**src/rtl/pipe_pkg.sv**
```systemverilog
// Shared types and constants for the pipeline hazard controller.
package pipe_pkg;
   typedef enum logic [1:0] {RUN, LU_STALL, MEM_WAIT} state_t;
   localparam logic [4:0] REG_ZERO    = 5'd0;
   localparam int         TIMEOUT_DEF = 16;
endpackage

```
**src/rtl/sat_counter.sv**
```systemverilog
// Saturating event counter used for the stall/flush statistics.
module sat_counter #(
   parameter int W = 16
) (
   input  logic         clk,
   input  logic         rst,
   input  logic         inc,
   input  logic         clear,
   output logic [W-1:0] value
);
   always_ff @(posedge clk or negedge rst) begin
      if (!rst)                     value <= '0;
      else if (clear)               value <= '0;
      else if (inc && value != '1)  value <= value + 1'b1;
   end
endmodule

```
**src/rtl/pipe_hazard_ctrl.sv**
```systemverilog
// Hazard/sequencing controller: load-use stalls, data-memory wait with
// timeout, branch flushes, and saturating stall/flush statistics.
module pipe_hazard_ctrl
   import pipe_pkg::*;
#(
   parameter int TIMEOUT = TIMEOUT_DEF,
   parameter int CNT_W   = 16
) (
   input  logic             clk,
   input  logic             rst,
   input  logic [4:0]       FD_rs,
   input  logic [4:0]       FD_rt,
   input  logic             FD_uses_rt,
   input  logic             DX_MemRead,
   input  logic [4:0]       DX_RD,
   input  logic             XM_branch,
   input  logic             XM_MemRead,
   input  logic             XM_MemWrite,
   input  logic             dmem_ready,
   output logic             PC_write,
   output logic             FD_write,
   output logic             DX_bubble,
   output logic             FD_flush,
   output logic             DX_flush,
   output logic             XM_flush,
   output logic             PC_sel_bt,
   output logic             XM_hold,
   output logic             mem_err,
   output logic [CNT_W-1:0] stall_cnt,
   output logic [CNT_W-1:0] flush_cnt
);
   localparam int WC_W = $clog2(TIMEOUT + 1);

   state_t          state, state_nxt;
   logic [WC_W-1:0] wcnt, wcnt_nxt;
   logic            mem_op, tmo, mw, hz, err_set;

   assign mem_op  = XM_MemRead | XM_MemWrite;
   // Timeout release cycle: the frozen access is let go even without ready.
   assign tmo     = (state == MEM_WAIT) && (wcnt >= WC_W'(TIMEOUT));
   assign mw      = mem_op && !dmem_ready && !tmo;
   assign err_set = tmo && mem_op && !dmem_ready;
   assign hz      = DX_MemRead && (DX_RD != REG_ZERO) &&
                    ((DX_RD == FD_rs) || (FD_uses_rt && (DX_RD == FD_rt)));

   always_comb begin
      PC_write  = 1'b1;
      FD_write  = 1'b1;
      DX_bubble = 1'b0;
      FD_flush  = 1'b0;
      DX_flush  = 1'b0;
      XM_flush  = 1'b0;
      PC_sel_bt = 1'b0;
      XM_hold   = 1'b0;
      state_nxt = RUN;
      wcnt_nxt  = '0;
      // Controls are forced idle while reset is held, regardless of inputs.
      if (rst) begin
         if (mw) begin
            XM_hold   = 1'b1;
            PC_write  = 1'b0;
            FD_write  = 1'b0;
            state_nxt = MEM_WAIT;
            wcnt_nxt  = (state == MEM_WAIT) ? wcnt + 1'b1 : WC_W'(1);
         end else if (XM_branch) begin
            PC_sel_bt = 1'b1;
            FD_flush  = 1'b1;
            DX_flush  = 1'b1;
            XM_flush  = 1'b1;
         end else if (hz && state != LU_STALL) begin
            PC_write  = 1'b0;
            FD_write  = 1'b0;
            DX_bubble = 1'b1;
            state_nxt = LU_STALL;
         end
      end
   end

   always_ff @(posedge clk or negedge rst) begin
      if (!rst) begin
         state   <= RUN;
         wcnt    <= '0;
         mem_err <= 1'b0;
      end else begin
         state <= state_nxt;
         wcnt  <= wcnt_nxt;
         if (err_set) mem_err <= 1'b1;
      end
   end

   sat_counter #(.W(CNT_W)) u_stall_cnt (
      .clk(clk), .rst(rst), .inc(!PC_write), .clear(1'b0), .value(stall_cnt)
   );

   sat_counter #(.W(CNT_W)) u_flush_cnt (
      .clk(clk), .rst(rst), .inc(XM_flush), .clear(1'b0), .value(flush_cnt)
   );
endmodule

```
**config.mk**
```make
export PLATFORM = ihp-sg13g2
export DESIGN_NAME = pipe_hazard_ctrl
export DESIGN_NICKNAME = d
export VERILOG_FILES = /design/src/rtl/pipe_pkg.sv /design/src/rtl/sat_counter.sv /design/src/rtl/pipe_hazard_ctrl.sv
export SDC_FILE = /design/constraint.sdc
export NUM_CORES = 1
export LEC_CHECK = 0
export BUFFER_PORTS_ARGS = -buffer_cell sg13g2_buf_2
export CAP_MARGIN = 25
export CORE_UTILIZATION = 40
export DETAILED_ROUTE_END_ITERATION = 10
export GPL_TIMING_DRIVEN = 0
export PLACE_DENSITY = 0.64
export SLEW_MARGIN = 25
export SYNTH_ARGS = -nofsm -noshare
export SYNTH_HDL_FRONTEND = slang
export SYNTH_SLANG_ARGS = --single-unit
```
**constraint.sdc**
```tcl
create_clock -name clk -period 2.2 [get_ports clk]
set_input_delay 0.11 -clock clk [delete_from_list [all_inputs] [get_ports clk]]
set_output_delay 0.11 -clock clk [all_outputs]
set_load 0.005 [all_outputs]
```
==> metrics, run 1 <==
outcome complete, no violations; Hold Path Class in2reg; Hold Violations, Final 0; die area 17000 µm²; Die H 130 µm; first-pass iteration count of the detailed router 4; share of post-route cells with drive strength above 1 30.1%; CP endpoint kind output pin; Power Total 1650 µW; worst r2r path cells 8; diodes inserted 0; H-Tree Depth 3; Root Buffer buf_4; vias roughly 1500; wire per inst 24.2 µm; syn avg cell area 19.0 µm²; Layout Nets 297; Die W 130 µm; maximum clock rate 522 MHz; Max Cap Viol 0; Initial Util 42.3%; Max clock buf depth 2; Rel. slew slack around four fifths; Levels on crit path 11; largest net degree at the start of global routing 9; GRT overflow 0; post-route insts no fill 272; later-pin clock latency in the skew report 0.22 ns; RSZ-0062 raised after global routing false; most frequent CP cell buf_1; post-detail-place hpwl 5220 µm; type of origin of the critical path primary input; fill cell count 495; Worst Path Arrival 1.81 ns; Synth cell types 31; GPL Wtd Cong 0.513; FF+latch count, synth 40; Sink Count 40; Top-Level Pins 64; post-route minimum period approximately 1.9 ns; Period Utilization, post-route 87.1%; Inserted Clock Buffers 9; Yosys warnings 1; Top delay family on crit path buffers and inverters; Post-synth top flop dfrbpq_1; Fin Setup TNS 0 ns; sequential share of the synthesized area 54.1%; critical path type in2out; Final Skew around 0.003 ns; # DRC 0; clock transition at the registers of the reported paths around 0.040 ns; cell count after synthesis between 150 and 200; row count 24; Worst Tran Pin Value 0.491 ns; sequential cell area 1960 µm²; Syn-to-layout area delta 21.2%; Routed Antenna Nets 0; Leak 0.284 µW; Mapped Area around 3600 µm²; initial antenna violation count 0; post-CTS setup buffers 0; dpl cells 263; PortBufs between 60 and 70; CP Buf/Inv Count 8; CTS hold repair buffers 0; Worst VDD drop just under 3 mV; via/cell ratio 5.50; core area 8580 µm²; reg2reg setup slack 0.55 ns; P per Cell Area 375 nW/µm²; GRT Util Overall 5.55%; # resized after CTS 0; Well Taps 0; multi-input logic area 1530 µm²; Net Count, Synth 214; required time worst endpoint 2.09 ns; fin. max-slew vios 0; global-route wire length before repair 10400 µm; CP Cell Sequence buf_2 > buf_1 > buf_1 > and4_1 > o21ai_1 > o21ai_1 > buf_8 > buf_1 > inv_1 > buf_1 > buf_2; DRT Wirelength 6580 µm; vias in the first global route 1679; max-fanout violation count 0; Max stage delay on crit path 0.41 ns; CP max stage cell o21ai_1; hold-critical path depth 4; crit path max fanout 8; CTS tree done; Finish-stage setup viols 0; starting DRC count in detailed routing 63
==> synth_stat cells (3+ instances only) <==
cell / instances / share of area (%)
nand2b_1: 5 / 1.3
nand3_1: 18 / 4.5
mux2_1: 3 / 1.5
and4_1: 7 / 2.8
buf_1: 4 / 0.80
a21oi_1: 5 / 1.3
xor2_1: 15 / 6.0
xnor2_1: 23 / 9.2
nand2_1: 6 / 1.2
nand4_1: 8 / 2.4
nor2_1: 7 / 1.4
and2_1: 13 / 3.3
inv_1: 13 / 2.0
dfrbpq_1: 40 / 54
o21ai_1: 3 / 0.75
==> worst register-to-register path, stage delays in order (launching register included) <==
cell	delay, ns
dfrbpq_1	0.19
nand2b_1	0.08
and4_1	0.16
o21ai_1	0.07
o21ai_1	0.41
buf_8	0.19
buf_1	0.17
nand4_1	0.16
xnor2_1	0.11
==> logic make-up after synthesis <==
logic type      after synthesis  synth area share [%]
compound gates               13                  3.80
buf+inv                      19                  3.65
flops                        40                  54.1
xor+xnor                     38                  15.2
simple gates                 78                  21.8
mux                           3                  1.50
==> layout make-up <==
cell class                 instances  area share [%]
buffer                             6            1.40
inverter                          13            1.61
sequential                        40            44.6
timing repair buffer              72            14.5
clock buffer                       9            2.97
multi-input combinational        132            34.9
==> sequential cells by signal, summed over array words and instances, names as in the netlist <==
| register | flops |
|---|---|
| mem_err | 1 |
| state | 2 |
| u_flush_cnt.value | 16 |
| u_stall_cnt.value | 16 |
| wcnt | 5 |
==> report_power, final <==
group          switching, µW  internal (µW)
Combinational           75.3            110
Clock                    156            150
Sequential              60.6           1100
==> per-stage QoR <==
stage,hold slack (ns),utilization [%],setup slack (ns),area [µm²]
finish,0.137,51.2,0.285,4390
global route,0.126,51.2,0.115,4390
CTS,0.123,51.2,0.247,4390
detailed placement,0.282,49.7,0.214,4260
global placement,0.277,48.9,0.328,4200
floorplan,0.198,-,0.990,3630
==> cell usage in the layout (no fill, tap or decap) <==
master	netlist	routed
buf_8	1	1
a21o_1	2	2
o21ai_1	3	3
a221oi_1	2	2
nand2_2	1	1
or2_2	1	1
and4_1	7	7
xnor2_1	23	23
a21oi_1	5	5
xor2_1	15	15
buf_1	4	13
nand3_1	18	18
nor3_2	2	2
nor2b_2	1	1
buf_2	1	64
nor2_2	1	1
or4_2	1	1
nor3_1	1	1
nand2b_1	5	5
inv_1	13	13
nor4_2	1	1
and3_1	2	2
nor2b_1	2	2
nor2_1	7	7
and2_1	13	13
nand2_1	6	6
dfrbpq_1	40	40
nor4_1	1	1
mux2_1	3	3
a22oi_1	1	1
buf_4	0	9
nand4_1	8	8
==> layer usage <==
layer,part of all wire [%],wire (µm),global-route usage [%]
Metal3,45,2950,8.99
Metal5,0,0,0
Metal2,55,3600,13.8
Metal4,0.47,31,0
==> final timing paths <==
check | from | end
setup / recovery | rst | PC_write
hold / removal | dmem_ready | wcnt[0]
setup reg to reg | state[1] | u_stall_cnt.value[12]
hold reg to reg | mem_err | mem_err
max in group asynchronous | rst | u_flush_cnt.value[2]
min in group asynchronous | rst | u_stall_cnt.value[9]
(Power assumes the default switching activity.)
==> inputs of run 2 (changes only) <==
--- a/config.mk
+++ b/config.mk
@@ -11,6 +11,8 @@
 export DETAILED_ROUTE_END_ITERATION = 10
 export GPL_TIMING_DRIVEN = 0
 export PLACE_DENSITY = 0.64
+export RECOVER_POWER = 100
+export REMOVE_ABC_BUFFERS = 1
 export SLEW_MARGIN = 25
 export SYNTH_ARGS = -nofsm -noshare
 export SYNTH_HDL_FRONTEND = slang
==> metrics, run 2 (synthesis results as in run 1) <==
crit path max fanout 8 (unchanged); reg2reg setup slack 0.40 ns (-0.15 ns); RSZ-0062 raised after global routing false; required time worst endpoint 2.29 ns (+0.20 ns); Inserted Clock Buffers 9 (unchanged); Sink Count 40 (unchanged); Worst Tran Pin Value 0.502 ns (+0.0114 ns); Design Area, Final 4260 µm² (-3.1%); critical path type reg2reg; Hold Violations, Final 0 (unchanged); type of origin of the critical path flop; CTS tree done; worst r2r path cells 6 (-2); Leak 0.282 µW (-0.65%); final core utilization 49.6% (-1.6 points); Power Total 1620 µW (-1.5%); Regs by FF count u_flush_cnt.value x16, u_stall_cnt.value x16, wcnt x5; PortBufs 63 (unchanged); DRT Wirelength 6590 µm (about the same); H-Tree Depth 3 (unchanged); wire per inst 24.6 µm (+1.5%); row count 24 (unchanged); via/cell ratio 5.64 (+2.6%); fin. max-slew vios 0 (unchanged); largest net degree at the start of global routing 9 (unchanged); core area 8580 µm² (unchanged); vias 1512 (+1.1%); # resized after CTS 0 (unchanged); global-route wire length before repair 10200 µm (-1.9%); fill cell count 527 (+6.5%); maximum clock rate 555 MHz (+6.3%); Worst VDD drop 4.05 mV (+38%); Worst Path Arrival 1.89 ns (+0.08 ns); commonest non-fill, non-tap cell in the layout buf_1; share of post-route cells with drive strength above 1 13.8% (-16 points); Max clock buf depth 2 (unchanged); Initial Util 42.3% (unchanged); post-CTS setup buffers 0 (unchanged); post-route minimum period 1.80 ns (-0.114 ns); dpl cell area 4210 µm² (-1.1%); max-fanout violation count 0 (unchanged); outcome complete, no violations; initial antenna violation count 0 (unchanged); first-pass iteration count of the detailed router 4 (unchanged); diodes inserted 0 (unchanged); Fin Setup TNS 0 ns (unchanged); Layout Nets 293 (-1.3%); vias in the first global route 1593 (-5.1%); Final Skew 0.00418 ns (+0.00116 ns); later-pin clock latency in the skew report 0.22 ns (about the same); die area 17000 µm² (unchanged); CP endpoint kind flop; Syn-to-layout area delta 17.5%; Well Taps 0 (unchanged); post-detail-place hpwl 5230 µm (+0.13%); GRT overflow 0 (unchanged); P per Cell Area 382 nW/µm² (+1.7%); Routed Antenna Nets 0 (unchanged); Hold Path Class in2async; Finish-stage setup viols 0 (unchanged); # DRC 0 (unchanged); commonest cells after routing, fill and taps aside 51 x buf_1, 40 x dfrbpq_1, 23 x xnor2_1, 23 x buf_2, 18 x nand3_1; post-route insts no fill 268 (-1.5%); starting DRC count in detailed routing 68 (+7.9%); FF-to-FF Start state[1]; clock transition at the registers of the reported paths 0.04 ns (about the same); dpl cells 259 (-1.5%); Rel. slew slack 80.0% (-0.45 points); Root Buffer buf_4; GRT Util Overall 5.46% (-0.088 points); Period Utilization, post-route 81.9% (-5.2 points); Top-Level Pins 64 (unchanged); Max Cap Viol 0 (unchanged); Die H 130 µm (unchanged); CTS hold repair buffers 0 (unchanged); Die W 130 µm (unchanged); Worst R2R End u_flush_cnt.value[2]; GPL Wtd Cong 0.540 (+5.2%)
## run 2: cell count changes in the layout (fill, tap and decap cells not counted)
cell     change
nor3_2       -1
nor2b_1      +1
buf_2       -41
nor2b_2      -1
nor2_2       -1
nor3_1       +1
nor2_1       +1
buf_8        -1
buf_1       +38
## run 2: critical path, cell delays in order (launching register included)
cell,delay (ns)
dfrbpq_1,0.19
nor2b_1,0.14
a221oi_1,0.15
nor3_1,0.43
nor2b_1,0.41
nand3_1,0.20
xnor2_1,0.14
## run 2: layout make-up
cell class,instances,area (µm²),area share (%)
clock buffers,9,131,3.07
inverters,13,70.8,1.66
multi-input cells,132,1520,35.7
flip-flops and latches,40,1960,46.0
repair buffers,74,579,13.6
## run 2: through the flow
step           setup WS (ns)  hold slack (ns)
6_report               0.398           0.0985
3_3_place_gp           0.196            0.273
5_1_grt                0.248           0.0933
3_5_place_dp           0.462            0.276
2_1_floorplan          0.827            0.198
4_1_cts                0.579           0.0676
## run 2: report_power, final
| part | internal [µW] | total [µW] | switching (µW) |
|---|---|---|---|
| clock network | 150 | 299 | 149 |
| registers | 1100 | 1160 | 63.3 |
| logic | 89.0 | 165 | 75.6 |
## run 2: worst max-delay path by stage
stage | from | end | depth (start not counted)
after floorplan | u_stall_cnt.value[0] | u_stall_cnt.value[0] | 6
after global placement | rst | u_stall_cnt.value[14] | 6
after detailed placement | rst | u_stall_cnt.value[14] | 10
after CTS | state[1] | FD_write | 8
after global routing | state[1] | u_flush_cnt.value[2] | 6
final | state[1] | u_flush_cnt.value[2] | 6
## run 2: per-layer routing
layer	up-vias	track usage [%]	routed length (µm)
Metal3	11	8.42	2940
Metal4	0	0	39
Metal2	665	14.1	3610
Metal5	-	0	0
Metal1	836	-	-
